[src/rtl/gumnut_pkg.sv]
// Shared types and constants for the Gumnut ALU multi-cycle datapath blocks.
// Latency: n/a (declarations only).
// Backpressure: n/a.
package gumnut_pkg;

    typedef enum logic [1:0] {
        IDLE = 2'd0,
        RUN  = 2'd1,
        DONE = 2'd2
    } div_state_t;

    localparam int DIV_WIDTH = 8;

    // Counter must be able to hold DIV_WIDTH itself, hence the +1.
    localparam int DIV_CNT_W = $clog2(DIV_WIDTH + 1);

endpackage

[src/rtl/seq_divider_subtractor.sv]
// Combinational W-bit unsigned subtract a - b, built as a + ~b + 1 like the adder.
// Latency: 0 cycles (pure combinational).
// Backpressure: none; output follows inputs.
module subtractor #(
    parameter int W = 9
) (
    input  logic [W-1:0] a,
    input  logic [W-1:0] b,
    output logic [W-1:0] diff,
    output logic         borrow
);

    logic [W:0] sum;

    // Two's-complement add; a missing carry-out means a < b.
    always_comb begin
        sum    = {1'b0, a} + {1'b0, ~b} + {{W{1'b0}}, 1'b1};
        diff   = sum[W-1:0];
        borrow = ~sum[W];
    end

endmodule

[src/rtl/seq_divider.sv]
// Restoring shift-subtract unsigned divider, one quotient bit per clock.
// Latency: WIDTH+1 cycles start-to-done; 1 cycle for divide-by-zero.
// Backpressure: start is ignored while busy; results hold until the next accepted start.
module seq_divider
    import gumnut_pkg::*;
#(
    parameter int WIDTH = DIV_WIDTH
) (
    input  logic             clk_i,
    input  logic             rst_ni,
    input  logic             start,
    input  logic [WIDTH-1:0] IA,
    input  logic [WIDTH-1:0] IB,
    output logic             busy,
    output logic             done,
    output logic [WIDTH-1:0] IQ,
    output logic [WIDTH-1:0] IR,
    output logic             dzout
);

    // Legacy-style state constants mapped onto the shared enum encoding.
    localparam logic [1:0] S_IDLE = IDLE;
    localparam logic [1:0] S_RUN  = RUN;
    localparam logic [1:0] S_DONE = DONE;

    // Reuse the shared counter width when at the default size.
    localparam int CNT_W = (WIDTH == DIV_WIDTH) ? DIV_CNT_W : $clog2(WIDTH + 1);

    logic [1:0]       state;
    logic [CNT_W-1:0] cnt;
    logic [WIDTH-1:0] rem;
    logic [WIDTH-1:0] q;
    logic [WIDTH-1:0] dvsr;

    logic [WIDTH:0]   rem_sh;
    logic [WIDTH:0]   trial;
    logic             trial_borrow;
    logic [WIDTH-1:0] rem_nxt;
    logic [WIDTH-1:0] q_nxt;
    logic             accept;
    logic             last_iter;
    logic             div_zero;
    logic             unused_trial_msb;

    // Shift the next dividend bit into the partial remainder and try the subtract.
    always_comb begin
        rem_sh = {rem, q[WIDTH-1]};
    end

    subtractor #(
        .W (WIDTH + 1)
    ) u_sub (
        .a      (rem_sh),
        .b      ({1'b0, dvsr}),
        .diff   (trial),
        .borrow (trial_borrow)
    );

    // Restore on borrow, otherwise take the difference; trial MSB is zero whenever it is used.
    always_comb begin
        rem_nxt          = trial_borrow ? rem_sh[WIDTH-1:0] : trial[WIDTH-1:0];
        q_nxt            = {q[WIDTH-2:0], ~trial_borrow};
        unused_trial_msb = trial[WIDTH];
        accept           = start && (state != S_RUN);
        div_zero         = (IB == '0);
        last_iter        = (state == S_RUN) && (cnt == CNT_W'(WIDTH - 1));
        busy             = (state == S_RUN);
        done             = (state == S_DONE);
    end

    // Control FSM plus the internal shift/divisor registers.
    always_ff @(posedge clk_i) begin
        if (!rst_ni) begin
            state <= S_IDLE;
            cnt   <= '0;
            rem   <= '0;
            q     <= '0;
            dvsr  <= '0;
        end else begin
            case (state)
                S_IDLE, S_DONE: begin
                    if (start) begin
                        rem <= '0;
                        cnt <= '0;
                        if (div_zero) begin
                            state <= S_DONE;
                        end else begin
                            state <= S_RUN;
                            q     <= IA;
                            dvsr  <= IB;
                        end
                    end else begin
                        state <= S_IDLE;
                    end
                end
                S_RUN: begin
                    rem <= rem_nxt;
                    q   <= q_nxt;
                    cnt <= cnt + CNT_W'(1);
                    if (last_iter) begin
                        state <= S_DONE;
                    end
                end
                default: state <= S_IDLE;
            endcase
        end
    end

    // Result registers: loaded only at the final iteration or on a divide-by-zero accept.
    always_ff @(posedge clk_i) begin
        if (!rst_ni) begin
            IQ    <= '0;
            IR    <= '0;
            dzout <= 1'b0;
        end else if (accept) begin
            if (div_zero) begin
                IQ    <= '1;
                IR    <= IA;
                dzout <= 1'b1;
            end else begin
                dzout <= 1'b0;
            end
        end else if (last_iter) begin
            IQ <= q_nxt;
            IR <= rem_nxt;
        end
    end

endmodule

[config.mk]
export PLATFORM = ihp-sg13g2
export DESIGN_NAME = seq_divider
export DESIGN_NICKNAME = d
export VERILOG_FILES = /design/src/rtl/gumnut_pkg.sv /design/src/rtl/seq_divider_subtractor.sv /design/src/rtl/seq_divider.sv
export SDC_FILE = /design/constraint.sdc
export NUM_CORES = 1
export LEC_CHECK = 0
export BUFFER_PORTS_ARGS = -buffer_cell sg13g2_buf_2
export CORE_ASPECT_RATIO = 0.8
export CORE_MARGIN = 35
export CORE_UTILIZATION = 58
export CTS_CLUSTER_DIAMETER = 200
export CTS_CLUSTER_SIZE = 5
export DETAILED_ROUTE_END_ITERATION = 8
export GPL_ROUTABILITY_DRIVEN = 0
export PLACE_DENSITY = 0.82
export SYNTH_ARGS = -nofsm -noshare
export SYNTH_HDL_FRONTEND = slang
export SYNTH_HIERARCHICAL = 1
export SYNTH_SLANG_ARGS = --single-unit
[constraint.sdc]
create_clock -name clk_i -period 2.6 [get_ports clk_i]
set_input_delay 0.26 -clock clk_i [delete_from_list [all_inputs] [get_ports clk_i]]
set_output_delay 0.26 -clock clk_i [all_outputs]
set_load 0.02 [all_outputs]
# Word-level counts from Yosys, hierarchy flattened

Cells that the tools add are included.

Register bits: 47
Output and inout port bits: 19
Word-level logic and storage cells: 51

Add/sub/neg operators: 3
Eq/ne operators: 8
Muxes and demuxes: 19
Bitwise operators: 2
Reduce and logical (&&, ||, !) cells: 11

Operators by type and width:

| cell                                           | number |
|---|---|
| two-way mux 8 bit                              | 10 |
| one-hot mux 8 bit (2 select lines)             | 2 |
| adder 10 x 1 -> 10 bit (second input constant) | 1 |
| adder 9 x 9 -> 10 bit                          | 1 |
| inverter 8 -> 9 bit                            | 1 |
| logical NOT 8 bit                              | 1 |
| one-hot mux 4 bit (2 select lines)             | 1 |
| two-way mux 2 bit                              | 3 |
| != test 2 x 1 -> 1 bit (second input constant) | 3 |
| AND reduction 3 bit                            | 2 |
| adder 4 x 1 -> 4 bit (second input constant)   | 1 |
| == test 4 x 3 -> 1 bit (second input constant) | 1 |
| two-way mux 4 bit                              | 1 |
| != test 2 bit (second input constant)          | 2 |
| one-hot mux 2 bit (2 select lines)             | 1 |
| AND reduction 2 bit                            | 2 |
| nonzero test 2 bit                             | 2 |
| == test 2 x 1 -> 1 bit (second input constant) | 1 |
| == test 2 bit (second input constant)          | 1 |
| logical AND 1 bit                              | 2 |
| logical NOT 2 bit                              | 1 |
| OR reduction 2 bit                             | 1 |
| two-way mux 1 bit                              | 1 |
| inverter 1 bit                                 | 1 |

# Depth between registers and ports, before layout

Gate-level depths: netlist (run 1).

Depth in word-level cells: 6
Mapped depth: 12

# Modules after synthesis

Netlist (run 1), hierarchy kept.

By module, submodules not included:

| module      | times used | cells each | area each (um^2) |
|---|---|---|---|
| seq_divider | 1          | 251        | 4276.2 |
| subtractor  | 1          | 67         | 676.8 |

# Worst setup path after synthesis (run 1)

No wires, ideal clock.

Path kind: flip-flop to flip-flop
Start: register q[7]
End: register IR[2]
Setup time: 0.122 ns
Data arrival time: 1.636 ns
Data required time: 2.478 ns
Slack: 0.842 ns
Cell stages (with the launch flop): 13
Clock period less this slack: 1.758 ns
Cell sequence: dfrbpq_1 nand2b_2 a221oi_1 nor3_1 nor3_2 nor2_1 a21o_1 o21ai_1 buf_1 mux2_1 a21o_1 nand3_1 o21ai_1

Longest elaborated chain between the ends: 5

RTL lines:

| item                   | line                         | RTL |
|---|---|---|
| start, declared        | seq_divider.sv:32            | `logic [WIDTH-1:0] q;` |
| start signal, assigned | seq_divider.sv:98            | `q <= q_nxt;` |
| adder 9 x 9 -> 10 bit  | seq_divider_subtractor.sv:17 | `sum = {1'b0, a} + {1'b0, ~b} + {{W{1'b0}}, 1'b1};` |
| adder 10 x 1 -> 10 bit | seq_divider_subtractor.sv:17 |  |
| two-way mux 8 bit      | seq_divider.sv:61            | `rem_nxt = trial_borrow ? rem_sh[WIDTH-1:0] : trial[WIDTH-1:0];` |
| two-way mux 8 bit      | seq_divider.sv:123           | `end else if (last_iter) begin` |
| two-way mux 8 bit      | seq_divider.sv:115           | `end else if (accept) begin` |
| end signal, assigned   | seq_divider.sv:125           | `IR <= rem_nxt;` |
| end, declared          | seq_divider.sv:17            | `output logic [WIDTH-1:0] IR,` |

No other way between the ends. The select of a mux whose other input is x is not followed.
A chain may end at the register's enable or synchronous reset.

# Worst setup path after layout (run 1)

Start: register q[7]
End: register IR[3]

Same word-level chain as after synthesis.

==> reports/results.tsv, run 1 <==
metric	value	unit
status	finished clean	
grt_pass1_wl	14990	um
setup_ws	0.5375	ns
die_y	151.9	um
hold_viol_final	0	
hold_buffers	0	
clock_latency	0.24	ns
whs	0.2057	ns
crit_start	q[7]$_SDFFE_PN0P_	
final_area	0.005634	mm^2
leakagePower	153.6	nW
vias	2367	
num_rows	20	
antennaDiodeCount	0	
grt_use_total	4.979	%
fin_skew	0.006011	ns
io_buffer_count	37	
chipWidth	172.4	um
min_from	IB[2]	
drtPass1Iterations	4	
syn_inst	309	
die_area	0.02619	mm^2
drc	0	
ios	38	
fin_crit	2.063	ns
crit_required	2.70	ns
antenna_found_initial	0	
drt.antenna.violating_nets	0	
post_drt_wl_per_cell	23.54	um
cap_violations	0	
synth_warnings	4	
critPathKind	reg2reg	
cts-htree-levels	3	
dp_hpwl	7817	um
p_per_area	266.4	mW/mm^2
nets	427	
viasPerCell	5.816	
setup_viol	0	
grt_pass1_vias	2394	
arrival	2.16	ns
r2r_start	q[7]$_SDFFE_PN0P_	
drt_iter0_drc	119	
fin_tns_setup	0	ns
tightestPinTransition	0.2801	ns
post_cts_resized	0	
clock_sinks	47	
syn2layout_area_growth	15.77	%
grt_max_degree	9	
totalWireLength	9582	um
drv_slew	0	
syn_area_per_cell	15.75	um^2
crit_path_start_kind	flip-flop	
grt_overflow	0	
hold_class	in2reg	
core	0.007729	mm^2
num_tap_cells	0	
cts_tree	done	
root_buffer	buf_4	
rsz0062_at_grt	false	
relSlewSlack	88.83	%
netlist_area	0.004866	mm^2
cts_buffer_depth	2	
min_period_over_period	79.33	%
cts.clk_slew.worst_paths	0.05	ns
final_layout_size_suffix_gt1_share	12.78	%
cts_buffers	9	
postCtsSetupBuffers	0	
drv_fanout	0	
cp-end-kind	flip-flop	
critPathMaxFanout	8	
dpl_cell_area	0.005498	mm^2
max_freq	0.4848	GHz
pre_cts_ws	0.5676	ns
start_util	62.96	%
max-vdd-ir-drop	0.001786	V
==> area by class of cell <==
type / instances / area (um^2)
clock inverter: 1 / 5.443
tie: 49 / 355.6
inverter: 17 / 92.53
sequential: 47 / 2302
fill: 380 / 2096
clock buffer: 9 / 130.6
timing repair buffer: 64 / 531.6
multi-input combinational: 220 / 2215
==> state kept, by name (all words and copies together) (netlist names) <==
register / flops
cnt: 4
rem: 8
dzout: 1
IQ: 8
q: 8
dvsr: 8
state: 2
IR: 8
==> worst paths after layout <==
check             cells after the start                   end  slack [ns]
setup / recovery                     12    IR[3]$_SDFFE_PN0P_        0.54
hold / removal                        3  dvsr[2]$_SDFFE_PN0P_        0.21
hold reg to reg                       2    IQ[1]$_SDFFE_PN0P_        0.29
setup reg to reg                     12    IR[3]$_SDFFE_PN0P_        0.54
==> through the flow <==
step	std cells	total power [W]	utilization, %
2_1_floorplan	356	0.001179	-
3_3_place_gp	397	0.001222	71.13
3_5_place_dp	397	0.001227	71.13
4_1_cts	407	0.001507	72.89
5_1_grt	407	0.001554	72.89
6_report	407	0.001501	72.89
==> worst max-delay path: stages (launching register included) <==
cell and delay (ns):
dfrbpq_1 0.21, nand2b_2 0.16, a221oi_1 0.25, nor3_1 0.10, nor3_2 0.15, nor2_1 0.09, a21o_1 0.13, o21ai_1 0.14
buf_1 0.24, mux2_1 0.18, a21o_1 0.08, nand3_1 0.10, o21ai_1 0.10
==> layout by cell type (no fill, tap or decap), types with 9 or more instances in the layout <==
cell type,n
nand4_1,10
o21ai_1,30
buf_2,37
buf_4,9
buf_1,27
nand3_1,12
dfrbpq_1,47
inv_1,18
a21oi_1,30
nor2_1,27
tiehi,47
nand2_1,19
nor3_1,23
==> per-layer routing <==
| layer | up-vias | wire length (um) | part of all wire, % | global-route usage, % |
|---|---|---|---|---|
| Metal5 | - | 0 | 0 | 0 |
| Metal4 | 0 | 294 | 3.1 | 0 |
| Metal3 | 73 | 4112 | 43 | 8.115 |
| Metal2 | 1044 | 5176 | 54 | 12.13 |
| Metal1 | 1250 | - | - | - |
==> power breakdown <==
group | switching, W | internal, W | total, W
Combinational | 0.000111 | 0.0000825 | 0.000193
Clock | 0.000153 | 0.000128 | 0.000281
Sequential | 0.0000170 | 0.00101 | 0.00103
Power figures use the tool's default switching activity.
==> inputs of run 2 (changes only) <==
==> constraint.sdc (replaced) <==
create_clock -name clk_i -period 1.9 [get_ports clk_i]
set_input_delay 0.19 -clock clk_i [delete_from_list [all_inputs] [get_ports clk_i]]
set_output_delay 0.19 -clock clk_i [all_outputs]
set_load 0.02 [all_outputs]
==> reports/results.tsv, run 2 (synthesis gave the netlist of run 1 again) <==
metric	value	unit	change
syn2layout_area_growth	17.49	%	
dpl_cell_area	0.005499	mm^2	about the same
cap_violations	0		unchanged
num_rows	20		unchanged
chipWidth	172.4	um	unchanged
hold_class	in2reg		
setup_ws	0.06445	ns	-0.4730 ns
min_from	IB[3]		
p_sw_share	18.91	%	+0.20 points
totalWireLength	10000	um	+4.4%
cts_buffer_depth	2		unchanged
cts_buffers	9		unchanged
drt.antenna.violating_nets	0		unchanged
crit_path_start_kind	flip-flop		
relSlewSlack	88.81	%	about the same
grt_pass1_vias	2425		+1.3%
critPathMaxFanout	8		unchanged
fillers	362		-4.7%
crit_path_frequent_cell	nor3_2		
nets	433		+1.4%
multi_input_area	0.002241	mm^2	+1.1%
grt_overflow	0		unchanged
metal3_length	4250	um	+3.4%
cts-htree-levels	3		unchanged
clkPwrFrac	18.6	%	-0.2 points
post_drt_wl_per_cell	24.22	um	+2.9%
final_util	73.97	%	+1.1 points
clock_latency	0.24	ns	about the same
cts_tree	done		
crit_chain	nand2b_2 -> buf_2 -> nor3_2 -> nor3_2 -> nor3_2 -> nor2_2 -> a21o_1 -> o21ai_1 -> buf_4 -> mux2_1 -> a21o_1 -> nand3_1 -> o21ai_1		
crit_path_max_incr_delay	0.19	ns	-0.06 ns
crit_required	2.00	ns	-0.70 ns
drv_fanout	0		unchanged
dp_hpwl	7981	um	+2.1%
drv_slew	0		unchanged
antennaDiodeCount	0		unchanged
ios	38		unchanged
hold_viol_final	0		unchanged
seqPwrFrac	67.9	%	-0.5 points
power.internal	0.001678	W	+38%
final_common_cell	tiehi		
clock_sinks	47		unchanged
p_per_area	362.1	mW/mm^2	+36%
fin_tns_setup	0	ns	unchanged
pre_cts_ws	-0.01285	ns	-0.5804 ns
vias	2427		+2.5%
grt_use_total	5.053	%	+0.074 points
crit_family	simple AND/OR/NAND/NOR gates		
pwr-share-comb	13.5	%	+0.6 points
worst_path_max_delay_cell	dfrbpq_2		
root_buffer	buf_4		
num_tap_cells	0		unchanged
max-vdd-ir-drop	0.003529	V	+98%
grt_max_degree	9		unchanged
drtPass1Iterations	4		unchanged
r2r_start	q[7]$_SDFFE_PN0P_		
viasPerCell	5.877		+1.0%
grt_pass1_wl	15190	um	+1.3%
wl_metal4	325	um	+11%
finalNonFillerCells	413		+1.5%
critPathKind	reg2reg		
post-place-cells	397		unchanged
fin_crit	1.836	ns	-0.2270 ns
die_y	151.9	um	unchanged
final_area	0.005717	mm^2	+1.5%
hold_buffers	0		unchanged
cts.clk_slew.worst_paths	0.04	ns	about the same
min_period_over_period	96.61	%	+17 points
arrival	1.93	ns	-0.23 ns
p_sw	0.0003915	W	+39%
final-seq-area	0.002306	mm^2	+0.16%
antenna_found_initial	0		unchanged
status	finished clean		
wl_metal2	5420	um	+4.7%
setup_viol	0		unchanged
cp-end-kind	flip-flop		
start_util	62.96	%	unchanged
leakagePower	151.2	nW	-1.6%
drt_iter0_drc	229		+92%
fin_skew	0.007512	ns	+0.001501 ns
crit_start	q[7]$_SDFFE_PN0P_		
io_buffer_count	37		unchanged
final_layout_size_suffix_gt1_share	14.77	%	+2.0 points
drc	0		unchanged
max_freq	0.5448	GHz	+12%
core	0.007729	mm^2	unchanged
tightestPinTransition	0.2806	ns	+0.0004933 ns
die_area	0.02619	mm^2	unchanged
path_buf_inv	2		+1
layout_common_cells	tiehi, dfrbpq_1, buf_2		
[run 2: changes by cell type in the layout (fill, tap and decap cells not counted)]
cell | previous run | this run
nor2_2 | 0 | 1
buf_1 | 27 | 30
buf_2 | 37 | 39
buf_4 | 9 | 10
nor3_2 | 2 | 5
dfrbpq_2 | 0 | 2
nor2_1 | 27 | 26
nor3_1 | 23 | 20
dfrbpq_1 | 47 | 45
[run 2: power by group through the flow]
stage	Clock (W)	Sequential [W]	Combinational (W)
floorplan	0	0.00141	0.000198
global placement	0	0.00142	0.000254
finish	0.000385	0.00140	0.000280
global route	0.000424	0.00141	0.000305
detailed placement	0	0.00142	0.000262
CTS	0.000391	0.00140	0.000265
[run 2: layer usage]
metal	part of all wire [%]	vias to the layer above	GRT usage, %
Metal5	0.070	-	0
Metal4	3.2	2	0.06568
Metal3	42	69	8.088
Metal2	54	1085	12.43
Metal1	-	1271	-
[run 2: path summary, 6_finish.rpt]
kind	endpoint	slack [ns]	depth (start not counted)
worst min register to register	IQ[4]$_SDFFE_PN0P_	0.29	2
worst min-delay path	dvsr[3]$_SDFFE_PN0P_	0.13	3
worst max register to register	IR[3]$_SDFFE_PN0P_	0.06	13
worst max-delay path	IR[3]$_SDFFE_PN0P_	0.06	13
[run 2: what timing repair did]
item	in CTS	in global routing
setup buffers	1	5
pin swaps	1	8
gates resized for setup	1	7
setup endpoints to repair	6	14
[run 2: worst min-delay path: cells and delay by family]
kind / cells / cell delay, ns
AOI/OAI and AO/OA: 1 / 0.05
and+or+nand+nor: 1 / 0.03
buffers and inverters: 1 / 0.06
[run 2: final cells by class]
cell class                 count  area share [%]
sequential                    47           40.34
multi-input combinational    220           39.19
timing repair buffer          70           10.25
tie                           49           6.220
clock buffer                   9           2.285
inverter                      17           1.619
clock inverter                 1         0.09521
[run 2: through the flow]
step / power, W / hold slack (ns)
3_3_place_gp: 0.001673 / 0.2757
5_1_grt: 0.002136 / 0.1270
4_1_cts: 0.002060 / 0.1249
2_1_floorplan: 0.001613 / 0.2857
3_5_place_dp: 0.001683 / 0.2801
6_report: 0.002070 / 0.1334
==> inputs of run 3 (changes only) <==
--- a/config.mk
+++ b/config.mk
@@ -5,6 +5,7 @@
 export SDC_FILE = /design/constraint.sdc
 export NUM_CORES = 1
 export LEC_CHECK = 0
+export ABC_AREA = 1
 export BUFFER_PORTS_ARGS = -buffer_cell sg13g2_buf_2
 export CORE_ASPECT_RATIO = 0.8
 export CORE_MARGIN = 35
@@ -13,7 +14,7 @@
 export CTS_CLUSTER_SIZE = 5
 export DETAILED_ROUTE_END_ITERATION = 8
 export GPL_ROUTABILITY_DRIVEN = 0
-export PLACE_DENSITY = 0.82
+export PLACE_DENSITY = 0.81
 export SYNTH_ARGS = -nofsm -noshare
 export SYNTH_HDL_FRONTEND = slang
 export SYNTH_HIERARCHICAL = 1
==> reports/results.tsv, run 3 <==
metric	value	unit	change
status	finished clean		
crit_start	rem[0]$_SDFFE_PN0P_		
fillers	430		+19%
clock_latency	0.24	ns	about the same
fin_crit	1.733	ns	-0.1025 ns
power.internal	0.001703	W	+1.5%
final-seq-area	0.002302	mm^2	-0.16%
num_rows	21		+5.0%
dp_hpwl	7885	um	-1.2%
num_tap_cells	0		unchanged
post_drt_wl_per_cell	19.94	um	-18%
r2r_start	rem[0]$_SDFFE_PN0P_		
reg2regPathDepth	18		+5
chipWidth	175.2	um	+1.6%
wl_metal2	5328	um	-1.7%
cp-end-kind	flip-flop		
crit_path_start_kind	flip-flop		
netlist_area	0.005133	mm^2	+5.5%
p_per_area	355.4	mW/mm^2	-1.9%
totalWireLength	9753	um	-2.5%
hold_buffers	0		unchanged
start_util	61.51	%	-1.4 points
grt_use_total	4.996	%	-0.057 points
nets	509		+18%
ios	38		unchanged
critPathKind	reg2reg		
crit_required	2.03	ns	+0.03 ns
drv_fanout	0		unchanged
setup_viol	0		unchanged
syn_inst	384		+24%
r2r_end	IR[3]$_SDFFE_PN0P_		
cap_violations	0		unchanged
seqPwrFrac	66.4	%	-1.5 points
final_layout_size_suffix_gt1_share	13.09	%	-1.7 points
rrSetupSlack	0.17	ns	+0.10 ns
multi_input_area	0.002444	mm^2	+9.1%
grt_busiest_layer	Metal2		
final_util	71.82	%	-2.1 points
hold_viol_final	0		unchanged
cts_buffers	9		unchanged
fin_tns_setup	0	ns	unchanged
use_metal2	12.83	%	+0.40 points
grt_pass1_wl	15620	um	+2.8%
drv_slew	0		unchanged
syn_area_per_cell	13.37	um^2	-15%
layout_common_cells	nand2_1, dfrbpq_1, tiehi		
crit_end	IR[3]$_SDFFE_PN0P_		
die_area	0.02700	mm^2	+3.1%
grt_overflow	0		unchanged
drtPass1Iterations	4		unchanged
wl_metal4	262	um	-19%
tightestPinTransition	0.3364	ns	+0.05578 ns
io_buffer_count	37		unchanged
antenna_found_initial	0		unchanged
drt.antenna.violating_nets	0		unchanged
metal3_usage	7.696	%	-0.39 points
clkPwrFrac	18.3	%	-0.3 points
p_sw_share	20.02	%	+1.1 points
cts-htree-levels	3		unchanged
max_freq	0.5770	GHz	+5.9%
grt_max_degree	9		unchanged
final_common_cell	nand2_1		
p_sw	0.0004264	W	+8.9%
max-vdd-ir-drop	0.005796	V	+64%
cts_tree	done		
cts.clk_slew.worst_paths	0.05	ns	about the same
clock_sinks	47		unchanged
relSlewSlack	86.58	%	-2.2 points
drt_iter0_drc	145		-37%
drc	0		unchanged
pwr-share-comb	15.3	%	+1.8 points
root_buffer	buf_4		
antennaDiodeCount	0		unchanged
critPathMaxFanout	8		unchanged
metal3_length	4162	um	-2.1%
die_y	154.1	um	+1.5%
vias	2507		+3.3%
leakagePower	171.3	nW	+13%
hold_class	in2reg		
syn2layout_area_growth	16.75	%	
core	0.008344	mm^2	+8.0%
arrival	1.86	ns	-0.07 ns
viasPerCell	5.127		-13%
grt_pass1_vias	2582		+6.5%
min_period_over_period	91.21	%	-5.4 points
fin_skew	0.006573	ns	-0.0009384 ns
metal4_usage	0	%	-0.066 points
cts_buffer_depth	2		unchanged
synth_warnings	4		unchanged
## run 3: power by group through the flow
stage          Sequential, W  Combinational (W)  Clock [W]
6_report             0.00142           0.000325   0.000389
3_3_place_gp         0.00143           0.000309          0
5_1_grt              0.00142           0.000365   0.000434
4_1_cts              0.00141           0.000319   0.000402
3_5_place_dp         0.00143           0.000317          0
2_1_floorplan        0.00143           0.000246          0
## run 3: worst min-delay path by stage
stage	from	endpoint	slack, ns	depth (start not counted)
after detailed placement	IQ[4]$_SDFFE_PN0P_	IQ[4]$_SDFFE_PN0P_	0.29	2
after global placement	IQ[4]$_SDFFE_PN0P_	IQ[4]$_SDFFE_PN0P_	0.29	2
after floorplan	cnt[0]$_SDFFE_PN0P_	cnt[0]$_SDFFE_PN0P_	0.28	1
final	IB[2]	dvsr[2]$_SDFFE_PN0P_	0.12	3
after global routing	IB[4]	dvsr[4]$_SDFFE_PN0P_	0.1	3
after CTS	IB[5]	dvsr[5]$_SDFFE_PN0P_	0.11	3
## run 3: what timing repair did
item	4_1_cts	5_1_grt
resized for setup	0	2
setup buffers	0	1
hold endpoints to repair	0	0
endpoints found under the setup margin	0	11
## run 3: metal layers
metal,up-vias,part of all wire (%)
Metal1,1404,-
Metal2,1060,55
Metal3,43,43
Metal4,0,2.7
Metal5,-,0
## run 3: final cells by class
type,count,area share (%)
clock buffer,9,2.180
clock inverter,1,0.09083
inverter,38,3.694
multi-input combinational,281,40.78
sequential,47,38.42
tie,49,5.934
timing repair buffer,64,8.901
## run 3: per-stage QoR
stage	std cells	setup WS [ns]	instance area [um^2]	hold slack (ns)	total power, W
detailed placement	478	0.08764	5844	0.2938	0.001749
global placement	478	0.1882	5844	0.2863	0.001740
CTS	488	0.05224	5980	0.1102	0.002135
finish	489	0.1670	5993	0.1192	0.002130
floorplan	431	0.2690	5474	0.2774	0.001672
global route	489	-0.01438	5993	0.09806	0.002216
## run 3: worst max-delay path, cell delays in order (launching register included)
cell,delay [ns]
dfrbpq_1,0.23
nor2_2,0.06
o21ai_1,0.15
nand2_2,0.09
nand2_2,0.05
nand2_2,0.05
nand2_2,0.04
nand3_1,0.09
nand2_1,0.06
nand3_1,0.09
nand2_1,0.06
nand2_2,0.09
buf_2,0.14
nand2_1,0.05
nor2b_1,0.13
nand2_1,0.07
o21ai_1,0.05
nand2_1,0.06
nor2b_1,0.07
